### src/rtl/jk_pkg.sv
// Shared types and constants for the JK flag arbiter: command encoding,
// counter width and the JK next-state rule.
package jk_pkg;

    localparam int CNT_W = 8;

    typedef enum logic [1:0] {
        HOLD = 2'b00,
        CLR  = 2'b01,
        SET  = 2'b10,
        TOG  = 2'b11
    } jk_cmd_e;

    // The command encoding is {j, k}.
    function automatic logic jk_next(input jk_cmd_e cmd, input logic q);
        logic j;
        logic k;
        j = cmd[1];
        k = cmd[0];
        return (j & ~q) | (~k & q);
    endfunction

endpackage

### src/rtl/jk_flag_arbiter_rr_arb.sv
// Round-robin arbiter: the search starts at ptr and wraps upward; ptr moves
// just past the winner whenever the grant is taken.
module rr_arb #(
    parameter int NREQ = 4,
    parameter int PW   = (NREQ > 1) ? $clog2(NREQ) : 1
) (
    input  logic            clk,
    input  logic            rstn,
    input  logic [NREQ-1:0] req,
    input  logic            advance,
    output logic [NREQ-1:0] gnt,
    output logic [PW-1:0]   ptr
);

    localparam int SW = PW + 1;

    logic [PW-1:0] ptr_q;
    logic [PW-1:0] ptr_d;
    logic [PW-1:0] win;
    logic [SW-1:0] sum;
    logic [PW-1:0] cand;
    logic          found;

    always_comb begin
        gnt   = '0;
        win   = ptr_q;
        found = 1'b0;
        sum   = '0;
        cand  = '0;
        for (int i = 0; i < NREQ; i++) begin
            sum = {1'b0, ptr_q} + SW'(i);
            if (sum >= SW'(NREQ)) begin
                sum = sum - SW'(NREQ);
            end
            cand = sum[PW-1:0];
            if (!found && req[cand]) begin
                gnt[cand] = 1'b1;
                win       = cand;
                found     = 1'b1;
            end
        end
    end

    always_comb begin
        ptr_d = ptr_q;
        if (advance) begin
            ptr_d = ({1'b0, win} == SW'(NREQ - 1)) ? '0 : win + PW'(1);
        end
    end

    always_ff @(posedge clk or negedge rstn) begin
        if (!rstn) begin
            ptr_q <= '0;
        end else begin
            ptr_q <= ptr_d;
        end
    end

    assign ptr = ptr_q;

endmodule

### src/rtl/jk_flag_arbiter.sv
// Shared JK flag bank updated by one round-robin-selected requester per cycle,
// with a synchronous bank clear and a saturating count of applied commands.
module jk_flag_arbiter
    import jk_pkg::*;
#(
    parameter int NREQ  = 4,
    parameter int NFLAG = 8,
    parameter int IW    = $clog2(NFLAG),
    localparam int PW   = (NREQ > 1) ? $clog2(NREQ) : 1
) (
    input  logic               clk,
    input  logic               rstn,
    input  logic [NREQ-1:0]    req_valid,
    input  logic [NREQ-1:0]    req_j,
    input  logic [NREQ-1:0]    req_k,
    input  logic [NREQ*IW-1:0] req_idx,
    input  logic               clr_all,
    output logic [NREQ-1:0]    grant,
    output logic [NFLAG-1:0]   flags,
    output logic [CNT_W-1:0]   upd_cnt,
    output logic [PW-1:0]      arb_ptr
);

    // Handshake: requester r's command is taken at posedge clk exactly when
    // req_valid[r] and grant[r] are both high; grant is the same-cycle ready.
    logic [NREQ-1:0]  req_eff;
    logic             acc;
    logic             sel_j;
    logic             sel_k;
    logic [IW-1:0]    sel_idx;
    jk_cmd_e          cmd;
    logic [NFLAG-1:0] flags_q;
    logic [NFLAG-1:0] flags_d;
    logic [CNT_W-1:0] cnt_q;
    logic [CNT_W-1:0] cnt_d;

    // Masking the requests keeps grant low during clear and reset.
    assign req_eff = req_valid & {NREQ{rstn & ~clr_all}};
    assign acc     = |grant;

    rr_arb #(
        .NREQ (NREQ),
        .PW   (PW)
    ) u_rr_arb (
        .clk     (clk),
        .rstn    (rstn),
        .req     (req_eff),
        .advance (acc),
        .gnt     (grant),
        .ptr     (arb_ptr)
    );

    always_comb begin
        sel_j   = 1'b0;
        sel_k   = 1'b0;
        sel_idx = '0;
        for (int r = 0; r < NREQ; r++) begin
            if (grant[r]) begin
                sel_j   = req_j[r];
                sel_k   = req_k[r];
                sel_idx = req_idx[r*IW +: IW];
            end
        end
    end

    assign cmd = jk_cmd_e'({sel_j, sel_k});

    always_comb begin
        flags_d = flags_q;
        cnt_d   = cnt_q;
        if (clr_all) begin
            flags_d = '0;
        end else if (acc) begin
            // Out-of-range indices are consumed without touching the bank.
            if (int'(sel_idx) < NFLAG) begin
                flags_d[sel_idx] = jk_next(cmd, flags_q[sel_idx]);
            end
            if (cmd != HOLD && cnt_q != '1) begin
                cnt_d = cnt_q + CNT_W'(1);
            end
        end
    end

    always_ff @(posedge clk or negedge rstn) begin
        if (!rstn) begin
            flags_q <= '0;
            cnt_q   <= '0;
        end else begin
            flags_q <= flags_d;
            cnt_q   <= cnt_d;
        end
    end

    assign flags   = flags_q;
    assign upd_cnt = cnt_q;

endmodule

### config.mk
export PLATFORM = ihp-sg13g2
export DESIGN_NAME = jk_flag_arbiter
export DESIGN_NICKNAME = d
export VERILOG_FILES = /design/src/rtl/jk_pkg.sv /design/src/rtl/jk_flag_arbiter_rr_arb.sv /design/src/rtl/jk_flag_arbiter.sv
export SDC_FILE = /design/constraint.sdc
export NUM_CORES = 1
export LEC_CHECK = 0
export BUFFER_PORTS_ARGS = -buffer_cell sg13g2_buf_4
export CAP_MARGIN = 10
export CORE_UTILIZATION = 48
export CTS_CLUSTER_DIAMETER = 120
export DETAILED_ROUTE_END_ITERATION = 8
export PLACE_DENSITY = 0.81
export SKIP_LAST_GASP = 1
export SYNTH_ARGS = -nofsm -noshare
export SYNTH_HDL_FRONTEND = slang
export SYNTH_SLANG_ARGS = --single-unit
### constraint.sdc
create_clock -name clk -period 1.7 [get_ports clk]
set_clock_uncertainty 0.15 [all_clocks]
set_input_delay 0 -clock clk [delete_from_list [all_inputs] [get_ports clk]]
set_output_delay 0 -clock clk [all_outputs]
set_load 0.05 [all_outputs]
# After elaboration in Yosys (flattened, before gate mapping)
# Index checks and enable logic that the tools add are counted.
[word_totals] inputBits=27 register_bits=18 output_inout_bits=22
[op_classes] bitwise_logic=11 addsub=9 n_mux=51 n_eq_ne=2 n_lt_le_gt_ge=14 reduce_logical=16
[op_table] operator="two-way mux 1 bit" n=21
[op_table] operator="two-way mux 2 bit" n=9
[op_table] operator="two-way mux 4 bit" n=4
[op_table] operator="two-way mux 8 bit" n=2
[op_table] operator="less-than comparator 2 x 3 -> 1 bit, second input constant" n=4
[op_table] operator="two-way mux 3 bit" n=4
[op_table] operator="bitwise OR 4 bit" n=3
[op_table] operator=">= comparator 3 bit, second input constant" n=3
[op_table] operator="logical AND 1 bit" n=9
[op_table] operator="adder 8 x 1 -> 8 bit, second input constant" n=1
[op_table] operator="binary-select mux 1 bit (select 2 bit)" n=4
[op_table] operator="bitwise mux 8 bit" n=1
[op_table] operator="demux 1 bit (select 2 bit)" n=4
[op_table] operator=">= comparator 2 x 1 -> 1 bit, second input constant" n=4
[op_table] operator="!= test 8 bit, second input constant" n=1
[op_table] operator="subtractor 2 x 1 -> 2 bit, second input constant" n=4
[op_table] operator="adder 2 x 2 -> 3 bit, second input constant" n=2
[op_table] operator="AND 4 bit" n=1
[op_table] operator="less-than comparator 3 x 4 -> 1 bit, second input constant" n=1
[op_table] operator="nonzero test 2 bit" n=2
[op_table] operator="OR reduction 4 bit" n=1
[op_table] operator="adder 2 x 1 -> 3 bit, second input constant" n=1
[op_table] operator="AND 1 bit" n=3
[op_table] operator="binary-select mux 1 bit (select 3 bit)" n=1
[op_table] operator="other kinds (9)" n=13

# Depth between registers and ports, before layout
# Gate-level depths: netlist of the first run.
[depth] word_depth=27 ltp_mapped=11 mapped_depth_nobuf=8

# By module
# From an unflattened synthesis of the first run, not the netlist that was laid out.
[hier_totals] cells_unflattened=210 area_unflattened_um2=2763.3
[modules_own_cells] mod="jk_flag_arbiter" area_each_um2=2304.2 cells_each=168 instances=1
[modules_own_cells] mod="rr_arb" area_each_um2=459.0 cells_each=42 instances=1

# Least setup slack after synthesis of the first run
# OpenSTA, ideal clock, no wires.
[synth_timing] path_kind="register to register" from="register u_rr_arb.ptr_q[0] (netlist: u_rr_arb.ptr[0])" to="register flags_q[1] (netlist: flags[1])" path_slack_ps=-290 required_time_ps=1428 synth_period_minus_slack_ps=1990 setup_time_ps=122 arrival_ps=1718 stages_incl_launch_ff=11 path_cell_list="dfrbpq_1 buf_8 or2_1 a221oi_1 buf_1 nand2_1 nand3_1 buf_4 mux4_1 mux2_2 mux2_1"
[synth_via] elab_chain_cells=26
[synth_lines] element="from (decl)" line_no="jk_flag_arbiter_rr_arb.sv:17" source="logic [PW-1:0] ptr_q;"
[synth_lines] element="from (signal assigned)" line_no="jk_flag_arbiter_rr_arb.sv:55" source="ptr_q <= ptr_d;"
[synth_lines] element="branches (longest 13 deep; another with adder 2 x 1 -> 3 bit)"
[synth_lines] element="two-way mux 4 bit *" line_no="jk_flag_arbiter_rr_arb.sv:36" source="if (!found && req[cand]) begin"
[synth_lines] element="via grant[0]" line_no="jk_flag_arbiter.sv:18" source="output logic [NREQ-1:0] grant,"
[synth_lines] element="branches (longest 12 deep; another with less-than comparator 3 x 4 -> 1 bit)"
[synth_lines] element="to (signal assigned)" line_no="jk_flag_arbiter.sv:89" source="flags_q <= flags_d;"
[synth_lines] element="to (decl)" line_no="jk_flag_arbiter.sv:32" source="logic [NFLAG-1:0] flags_q;"
# Mark *: on every way through the listed nets, which the timed path passes. The select of a mux whose other input is x is not followed.
# A chain may end at the register's enable or synchronous reset.

# Worst setup path in the final report of the first run
[layout_timing] from="register u_rr_arb.ptr_q[0] (netlist: u_rr_arb.ptr[0])" to="register flags_q[1] (netlist: flags[1])"
[layout_via] elab_chain_cells=26
[layout_lines] element="branches (longest 13 deep; another with adder 2 x 1 -> 3 bit)"
[layout_lines] element="two-way mux 4 bit *" line_no="jk_flag_arbiter_rr_arb.sv:36"
[layout_lines] element="branches (longest 12 deep; another with less-than comparator 3 x 4 -> 1 bit)"
# Every way passes the cells marked *. The select of a mux whose other input is x is not followed.

==> results of run 1 <==
[cell type report]
cell class / instances / share of cell area
multi-input combinational: 126 / 0.3789
timing repair buffer: 122 / 0.3533
sequential: 18 / 0.2317
clock buffer: 6 / 0.02089
inverter: 8 / 0.01235
clock inverter: 2 / 0.002849
[critical path: cells and delay by family (launching register included)]
family / cells / cell delay, ns
AOI/OAI and AO/OA: 2 / 0.28
muxes: 3 / 0.53
buffers and inverters: 3 / 0.31
DFF: 1 / 0.21
and+or+nand+nor: 3 / 0.27
[per-stage QoR]
stage / power [uW] / instances
after CTS: 2087 / 271
after global routing: 2260 / 282
final: 2151 / 282
after detailed placement: 1787 / 246
after floorplan: 1441 / 165
after global placement: 1753 / 246
[logic make-up (layout without fill, tap and decap cells)]
logic type | after synthesis | after routing | synth area share
AND/OR/NAND/NOR | 67 | 67 | 0.2469
buffers and inverters | 21 | 138 | 0.09820
XOR/XNOR | 7 | 7 | 0.04044
flip-flops | 18 | 18 | 0.3509
multiplexers | 8 | 8 | 0.07510
AO/OA/AOI/OAI | 44 | 44 | 0.1884
[registers in the layout, indices dropped and copies added (netlist names)]
| name | cells |
|---|---|
| flags | 8 |
| u_rr_arb.ptr | 2 |
| upd_cnt | 8 |
[timing repair]
action,in CTS,in global routing
gates cloned,0,0
resized for setup,8,15
pin swaps,7,14
endpoints found under the setup margin,14,17
setup buffers,16,14
hold buffers,1,0
endpoints found under the hold margin,3,0
[cells in the mapped netlist (all sizes together)]
| library cell | count | area [um2] |
|---|---|---|
| inv | 8 | 43.55 |
| xor2 | 2 | 29.03 |
| xnor2 | 5 | 72.58 |
| or4 | 1 | 14.52 |
| nand2b | 4 | 36.29 |
| dfrbpq | 18 | 881.8 |
| mux4 | 2 | 76.20 |
| nor2 | 12 | 87.09 |
| or2 | 2 | 18.14 |
| o21ai | 20 | 181.4 |
| a21oi | 8 | 88.91 |
| nor2b | 15 | 147.0 |
| nor3 | 3 | 34.47 |
| a22oi | 5 | 54.24 |
| nand3 | 4 | 36.29 |
| a21o | 6 | 76.20 |
| nand2 | 13 | 97.98 |
| buf | 13 | 203.2 |
| and2 | 5 | 45.36 |
| a221oi | 5 | 72.58 |
| and3 | 1 | 12.70 |
| and4 | 2 | 29.03 |
| nand4 | 1 | 10.89 |
| nand3b | 4 | 50.80 |
| mux2 | 6 | 112.5 |
[how the worst min path moves through the flow]
| stage | from | endpoint | slack, ns | cells past startpoint |
|---|---|---|---|---|
| CTS | clr_all | u_rr_arb.ptr[0] | 0.02 | 5 |
| detailed placement | upd_cnt[4] | upd_cnt[4] | 0.14 | 1 |
| global route | clr_all | u_rr_arb.ptr[0] | 0.03 | 5 |
| global placement | upd_cnt[3] | upd_cnt[3] | 0.12 | 1 |
| finish | clr_all | u_rr_arb.ptr[0] | 0.03 | 5 |
| floorplan | rstn | flags[0] | -0.05 | 0 |
[power groups by stage]
stage          logic [uW]  clock network, uW  registers (uW)
3_3_place_gp          947                  0             806
6_report             1130                219             805
2_1_floorplan         475                  0             966
4_1_cts              1060                221             806
5_1_grt              1200                242             817
3_5_place_dp          972                  0             815
[per-layer routing]
| layer | vias to the layer above | track usage | wire length [um] |
|---|---|---|---|
| Metal5 | - | 0 | 0 |
| Metal3 | 111 | 0.1272 | 3042 |
| Metal4 | 0 | 0.003833 | 624 |
| Metal1 | 822 | - | - |
| Metal2 | 770 | 0.2066 | 3422 |
==> results.md, run 1 <==
* End of the critical path: flags[1]
* WL/cell at approximately 25 um
* Filler Cells Inserted at about 200
* H-tree depth at 2
* Clock Latency Late Sink at between 0.15 and 0.2 ns
* Synth Net Count at approximately 190
* Total Routing Usage GR at 0.08189
* Die footprint at between 10000 and 15000 um2
* Crit-path max FO at 8
* First drt pass iteration count at 5
* Fin. max-slew vios at 0
* CTS clock-pin slew for the worst setup and hold paths at around 0.040 ns
* Worst Hold Class: input port to flop
* Area of the core at roughly 4900 um2
* Crit share post-route at 1.102
* Initial antenna violation count at 0
* Grt ovf at 0
* Final WS setup at -0.1737 ns
* Worst reg2reg path endpoint: flags[1]
* Synth Instances at 165
* # nets final at 308
* Worst R2R Path Depth at 11
* Largest net degree at the start of global routing at 9
* Worst EP required at 1.61 ns
* Diode count at 0
* Design Area, Final at between 3000 and 4000 um2
* R2r startpoint: u_rr_arb.ptr[0]
* FF+latch count, synth at 18
* Fin util at 0.7800
* Clock power frac at 0.102
* PwrDens at around 560 nW/um2
* Distinct cells, synth at 33
* Peak VDD IR at ~10 mV
* Cts bufs inserted at 5
* Origin of the worst setup path: u_rr_arb.ptr[0]
* Max clock buf depth at 2
* Synthesized area at 2513 um2
* Syn_area_per_cell at between 15 and 20 um2
* Vias in the first global route at roughly 1600
* Worst setup path category: flop to flop
* Critical path cell sequence: buf_8, nor2b_2, nand2b_1, a221oi_1, buf_2, o21ai_1, nand3_1, buf_8, mux4_1, mux2_2, mux2_1
* Leakage at between 0.1 and 0.15 uW
* Gpl congestion at 0.5978
* Setup Viol. Count Final at 16
* Sw Share at 0.3563
* RSZ-0062 raised after global routing: yes
* Share of layout cells above drive strength 1 at 0.3511
* Die X at approximately 110 um
* # rows at 18
* Port Buffer Count at 48
* Vias at approximately 1700
* Critical path's most frequent cell: buf_8
* Fmax at roughly 0.53 GHz
* Failing checks: setup timing
* Ports at 49
* Setup crit end kind: flop
* Chip height at 107.4 um
* Seq pwr share at 0.374
* Worst slew pin tran at about 0.23 ns
* Pins over their fanout limit at 0
* Multi-input logic area at approximately 1400 um2
* Vias/cell at 6.039
* CP arrival at about 1.8 ns
* Status: finished, violations left
* First-pass GRT wire length at around 10 mm
* Combinational share of power at 0.524
* Dpl cell area at approximately 3400 um2
* Commonest non-fill, non-tap cell in the layout: buf_1
* Slew headroom at 0.9080
* Area growth syn-to-layout at 52.06%
* Setup TNS Final at -1.517 ns
* Ys Warns at 1
* R2R setup slack at -0.17 ns
* Post-DP HPWL at approximately 5.1 mm
* Hold Slack at ~0.034 ns
* Initial Util at 0.5130
* Sw power at ~770 uW
* 1st-iter DRT viols at around 130
* Crit-path max cell delay at ~0.23 ns
* Most frequent cells in the layout: 58 x buf_1, 54 x buf_4, 20 x o21ai_1
* Root Buffer: buf_4
* CTS tree: done
* Fin crit period at roughly 1.9 ns
* DRT Wirelength at slightly above 7 mm
* Crit path max-delay cell type: mux4_1
* N_taps at 0
* Hold Fails Final Rpt at 0
* CP startpoint kind: flop
* CTS sink count at 18
* Post-DRT Antenna Nets at 0
* Seq. cell area at around 900 um2
* Setup WS pre-CTS at -0.1627 ns
* Max-cap violations at 0
* Sequential area share after synthesis at 0.3509
* P_int at 1384 uW
* # DRC at 0
No activity file was read; power rests on OpenSTA's default activity.
==> inputs of run 2 (changes only) <==
--- a/config.mk
+++ b/config.mk
@@ -5,9 +5,10 @@
 export SDC_FILE = /design/constraint.sdc
 export NUM_CORES = 1
 export LEC_CHECK = 0
+export ABC_AREA = 1
 export BUFFER_PORTS_ARGS = -buffer_cell sg13g2_buf_4
 export CAP_MARGIN = 10
-export CORE_UTILIZATION = 48
+export CORE_UTILIZATION = 49
 export CTS_CLUSTER_DIAMETER = 120
 export DETAILED_ROUTE_END_ITERATION = 8
 export PLACE_DENSITY = 0.81
@@ -15,3 +16,4 @@
 export SYNTH_ARGS = -nofsm -noshare
 export SYNTH_HDL_FRONTEND = slang
 export SYNTH_SLANG_ARGS = --single-unit
+export TNS_END_PERCENT = 30
==> run 2 against run 1 <==
  * Synthesized cell count rose by 35%
  * Critical endpoint is now flags[7]
  * Register-to-register slack got worse by 0.43 ns
  * Non-clock buffer count grew 15
  * Die area rose by 4.8%
  * Via count is 13% higher
  * The run still ends with setup timing unresolved
  * Clock-buffer cell count did not move
  * Utilization is 1.5 points higher
  * Sequential share of layout area shrank 2.3 points
  * Design area grew 11%
  * Wire length up 1.7%
  * Highest routed layer unchanged
==> results.md, run 2 <==
* Vias at a little under 2000
* N_taps at 0
* Top cells by area, synth: dfrbpq_1 32%, nand2_1 17%, nand3_1 13%, nor2_1 5.3%, nand2_2 3.6%
* Diode count at 0
* Post-DP HPWL at approximately 5.5 mm
* Ys Warns at 1
* Initial antenna violation count at 0
* Fin util at 0.7952
* Area of the core at 5343 um2
* Max-cap violations at 0
* Vias in the first global route at about 1900
* Die footprint at about 12000 um2
* Post-DRT Antenna Nets at 0
* Cts bufs inserted at 5
* Commonest non-fill, non-tap cell in the layout: buf_1
* Worst reg2reg path endpoint: flags[7]
* Pins over their fanout limit at 0
* First drt pass iteration count at 4
* Worst slew pin tran at 0.2229 ns
* Most common cell in the netlist: nand2_1
* Fin. max-slew vios at 0
* FF+latch count, synth at 18
* Crit share post-route at 1.355
* Worst EP required at roughly 1.6 ns
* Failing checks: setup timing
* Chip height at about 110 um
* # nets final at 391
* CP arrival at about 2.2 ns
* # rows at 19
* Max clock buf depth at 2
* Yosys top cell area share at 0.3208
* Fin crit period at 2.304 ns
* Crit-path max FO at 8
* Worst setup path category: flop to flop
* Total Routing Usage GR at 0.08061
* Grt ovf at 0
* CTS clock-pin slew for the worst setup and hold paths at around 0.04 ns
* Post-synth top cells: 64 x nand2_1, 39 x nand3_1, 20 x nor2_1
* Hold Fails Final Rpt at 0
* Port Buffer Count at 48
* R2R setup slack at -0.60 ns
* Die X at roughly 110 um
* Synthesized area at 2749 um2
* Synth Net Count at 250
* Worst Hold Class: input port to flop
* Most frequent cells in the layout: 76 x buf_1, 55 x buf_4, 53 x nand2_1
* Distinct cells, synth at 26
* Setup Viol. Count Final at 19
* Area growth syn-to-layout at 54.59%
* Final WS setup at -0.6040 ns
* DRT Wirelength at between 7 and 8 mm
* R2r startpoint: u_rr_arb.ptr[0]
* Sequential area share after synthesis at 0.3208
* Min-delay src: clr_all
* First-pass GRT wire length at between 10 and 15 mm
* Slew headroom at 0.9111
* Ports at between 40 and 50
* Initial Util at 0.5144
* CTS tree: done
* WHS Endpoint: flags[4]
* Root Buffer: buf_4
* Fmax at 0.4340 GHz
* Clock Latency Late Sink at approximately 0.18 ns
* Synth Flop Type: dfrbpq_1
* Status: finished, violations left
* RSZ-0062 raised after global routing: yes
* Hold depth at 5
* Gpl congestion at approximately 0.48
* # DRC at 0
* Largest net degree at the start of global routing at 9
* WL/cell at 19.76 um
* CP startpoint kind: flop
* 1st-iter DRT viols at about 150
* Setup crit end kind: flop
* H-tree depth at 2
* Filler Cells Inserted at about 250
* Worst R2R Path Depth at 23
* Synth Instances at 223
* Syn_area_per_cell at between 10 and 15 um2
* Share of layout cells above drive strength 1 at 0.3096
* CTS sink count at 18
* Cell taking the most area after synthesis: dfrbpq_1
* Vias/cell at about 5.3
[run 2: worst max path at each step]
stage                    startpoint        to  slack, ns  cells past startpoint
detailed placement  u_rr_arb.ptr[0]  flags[7]      -0.66                     19
CTS                 u_rr_arb.ptr[0]  flags[7]      -0.46                     23
global placement    u_rr_arb.ptr[0]  flags[3]      -0.60                     18
floorplan           u_rr_arb.ptr[0]  flags[2]      -0.76                     21
finish              u_rr_arb.ptr[0]  flags[7]      -0.60                     23
global route        u_rr_arb.ptr[0]  flags[6]      -0.82                     23
[run 2: layer usage]
| metal | GRT usage | up-vias | wire length (um) |
|---|---|---|---|
| Metal1 | - | 1031 | - |
| Metal2 | 0.2294 | 834 | 4264 |
| Metal3 | 0.1095 | 62 | 2651 |
| Metal4 | 0 | 0 | 294 |
| Metal5 | 0 | - | 0 |
[run 2: through the flow]
stage	TNS (ns)	hold WS (ns)	cells	instance area, um2	setup WS, ns
3_5_place_dp	-8.950	0.1212	333	3863	-0.6554
3_3_place_gp	-8.200	0.1157	333	3863	-0.5994
4_1_cts	-6.808	0.03708	357	4135	-0.4637
5_1_grt	-12.59	0.05334	365	4249	-0.8247
6_report	-8.447	0.04019	365	4249	-0.6040
2_1_floorplan	-10.53	-0.05299	223	2752	-0.7579
[run 2: logic make-up (layout without fill, tap and decap cells)]
logic type	Yosys count	count (layout)	share of synthesized area
buffers and inverters	17	159	0.07129
XOR/XNOR	6	6	0.03168
AND/OR/NAND/NOR	167	167	0.5248
flip-flops	18	18	0.3208
AO/OA/AOI/OAI	15	15	0.05147
[run 2: final cells by class]
class	instances	area [um2]	share of cell area
inverters	14	123.4	0.02903
clock buffers	6	79.83	0.01879
flip-flops and latches	18	885.4	0.2084
multi-input cells	188	1735	0.4082
clock inverters	2	10.89	0.002562
repair buffers	137	1415	0.3330
[run 2: repair_timing]
action                                 CTS  global route
endpoints found under the hold margin    1             0
resized for setup                        9            15
hold buffers                             1             0
setup endpoints to repair               20            22
setup buffers                           15             8
pin swaps                               15            17
[run 2: worst max-delay path, stage by stage, from the launching register on]
cell and delay [ns]:
dfrbpq_2 0.22, buf_8 0.10, inv_16 0.03, nor2_2 0.07
nor2_2 0.05, buf_2 0.08, nand2_2 0.03, nand3_1 0.11
buf_4 0.12, nand3_1 0.05, nand3_1 0.19, buf_1 0.13
nand2_1 0.04, nand3_1 0.08, nor2b_2 0.12, inv_4 0.07
nor3_2 0.08, nand2_1 0.07, nand2_1 0.06, nor2_2 0.05
nand3_1 0.04, buf_4 0.12, nand3_1 0.09, nand2_1 0.04
Power of run 2 is not shown: default switching activity piles up to over one toggle a cycle in this logic, so the estimate is an artifact.
==> inputs of run 3 (changes only) <==
--- a/config.mk
+++ b/config.mk
@@ -8,10 +8,10 @@
 export ABC_AREA = 1
 export BUFFER_PORTS_ARGS = -buffer_cell sg13g2_buf_4
 export CAP_MARGIN = 10
-export CORE_UTILIZATION = 49
+export CORE_UTILIZATION = 55
 export CTS_CLUSTER_DIAMETER = 120
 export DETAILED_ROUTE_END_ITERATION = 8
-export PLACE_DENSITY = 0.81
+export PLACE_DENSITY = 0.83
 export SKIP_LAST_GASP = 1
 export SYNTH_ARGS = -nofsm -noshare
 export SYNTH_HDL_FRONTEND = slang
==> constraint.sdc (replaced) <==
create_clock -name clk -period 2.7 [get_ports clk]
set_clock_uncertainty 0.15 [all_clocks]
set_input_delay 0 -clock clk [delete_from_list [all_inputs] [get_ports clk]]
set_output_delay 0 -clock clk [all_outputs]
set_load 0.05 [all_outputs]
==> run 3 against run 2 <==
  * The flow now finishes without violations
  * Worst hold slack better by 0.013 ns
  * Non-clock buffer count is 68 lower
  * Flip-flop and latch count unchanged
  * Sequential share of layout area is 3.5 points higher
  * Design area is 14% lower
  * Register-to-register slack improved by 0.78 ns
  * Worst setup slack better by 0.78 ns
  * Cell count is 19% lower
  * Critical path depth stayed put
  * Clock-buffer cell count decreased by 1
  * Critical path type unchanged
  * Highest routed layer unchanged
==> results.md, run 3 (same netlist as run 2, synthesis figures left out) <==
* H-tree depth at 2
* Filler Cells Inserted at around 250
* Total Routing Usage GR at 0.08014
* Critical path cell sequence: inv_2, nor2_2, nor2_2, inv_2, nand3_1, nand3_1, buf_1, buf_1, nand3_1, nand2_1, nand2_1, nand2_2, nand2_1, nand3_1, buf_1, nor3_2, nand2_1, nand2_1, nor2_2, nand3_1, buf_4, nand3_1, nand2_1
* Initial Util at 0.5765
* Pins over their fanout limit at 0
* Routed length on Metal3 at about 2.4 mm
* Fin. max-slew vios at 0
* Ports at between 40 and 50
* Post-DRT Antenna Nets at 0
* Crit-path max FO at 8
* First-pass GRT wire length at between 9 and 10 mm
* Max-cap violations at 0
* Setup crit end kind: flop
* # DRC at 0
* Root Buffer: buf_4
* Clock Latency Late Sink at ~0.19 ns
* DRT Wirelength at about 6.1 mm
* Worst Hold Class: input port to flop
* Post-DP HPWL at 5.039 mm
* CP top delay family: simple AND/OR/NAND/NOR gates
* Area of the core at 4768 um2
* Largest net degree at the start of global routing at 9
* Area growth syn-to-layout at 32.21%
* CTS clock-pin slew for the worst setup and hold paths at roughly 0.040 ns
* Multi-input logic area at ~1700 um2
* # nets final at 323
* Grt ovf at 0
* Die footprint at between 10000 and 15000 um2
* Cts bufs inserted at 5
* Gpl congestion at slightly below 0.5
* Setup Viol. Count Final at 0
* Worst setup path category: flop to flop
* Hold Fails Final Rpt at 0
* WL/cell at around 21 um
* Die X at around 110 um
* N_taps at 0
* Vias at 1636
* Final WS setup at around 0.17 ns
* CP startpoint kind: flop
* Worst slew pin tran at 0.2337 ns
* Worst EP required at between 2 and 3 ns
* Diode count at 0
* CTS sink count at 18
* Initial antenna violation count at 0
* Metal4 WL at 93 um
* Commonest non-fill, non-tap cell in the layout: nand2_1
* Vias in the first global route at ~1600
* Chip height at 105.7 um
* Max clock buf depth at 2
* Fmax at between 0.3 and 0.4 GHz
* Port Buffer Count at 48
* # rows at 18
* Slew headroom at 0.9068
* Crit path max-delay cell type: dfrbpq_1
* CP arrival at approximately 2.4 ns
* Share of layout cells above drive strength 1 at 0.2770
* WP buf/inv at 6
* Seq. cell area at 883.6 um2
* CTS tree: done
* Fin crit period at 2.528 ns
* Setup WS pre-CTS at -0.007458 ns
* DRT Metal2 WL at about 3.7 mm
* Design Area, Final at around 3600 um2
* Crit share post-route at 0.9363
* 1st-iter DRT viols at 120
* Status: complete, no violations
* Vias/cell at around 5.5
* Dpl cell area at 3444 um2
* First drt pass iteration count at 4
* Crit-path max cell delay at between 0.2 and 0.3 ns
* Most frequent cells in the layout: 64 x nand2_1, 54 x buf_4, 39 x nand3_1
run 3: per-layer routing:
metal / vias to the layer above / share of wire / global-route usage
Metal5: - / 0 / 0
Metal3: 30 / 0.38 / 0.1142
Metal4: 0 / 0.015 / 0
Metal2: 716 / 0.60 / 0.2200
Metal1: 890 / - / -
run 3: worst paths after layout:
kind                            slack, ns       startpoint  cells after the start               to
worst max-delay path                 0.17  u_rr_arb.ptr[1]                     23         flags[3]
worst max register to register       0.17  u_rr_arb.ptr[1]                     23         flags[3]
worst min-delay path                 0.05         req_j[3]                      4       upd_cnt[7]
min in group asynchronous            0.23             rstn                      2  u_rr_arb.ptr[0]
max in group asynchronous            1.51             rstn                      5       upd_cnt[6]
worst min register to register       0.15       upd_cnt[5]                      1       upd_cnt[5]
run 3: per-stage QoR:
stage | hold slack (ns) | utilization | TNS [ns] | cells
finish | 0.05362 | 0.7622 | 0 | 296
global placement | 0.05335 | 0.7222 | 0 | 278
floorplan | -0.05299 | - | 0 | 223
CTS | 0.04495 | 0.7470 | 0 | 287
global route | 0.07930 | 0.7622 | -0.07078 | 296
detailed placement | 0.05260 | 0.7222 | -0.007458 | 278
run 3: final cells by class:
class / instances / area share
sequential: 18 / 0.2431
timing repair buffer: 69 / 0.2406
multi-input combinational: 188 / 0.4598
inverter: 14 / 0.03345
clock inverter: 2 / 0.002996
clock buffer: 5 / 0.01997
run 3: worst min-delay path, stage by stage:
cell and delay [ns]:
buf_4 0.06, a21oi_1 0.09, nand2b_1 0.07, a21o_1 0.11
run 3: timing repair:
item / 4_1_cts / 5_1_grt
pin swaps: 0 / 4
hold buffers: 2 / 0
resized for setup: 1 / 0
setup buffers: 0 / 9
setup endpoints to repair: 4 / 12
endpoints found under the hold margin: 2 / 0
Power of run 3 is left out for the same reason.
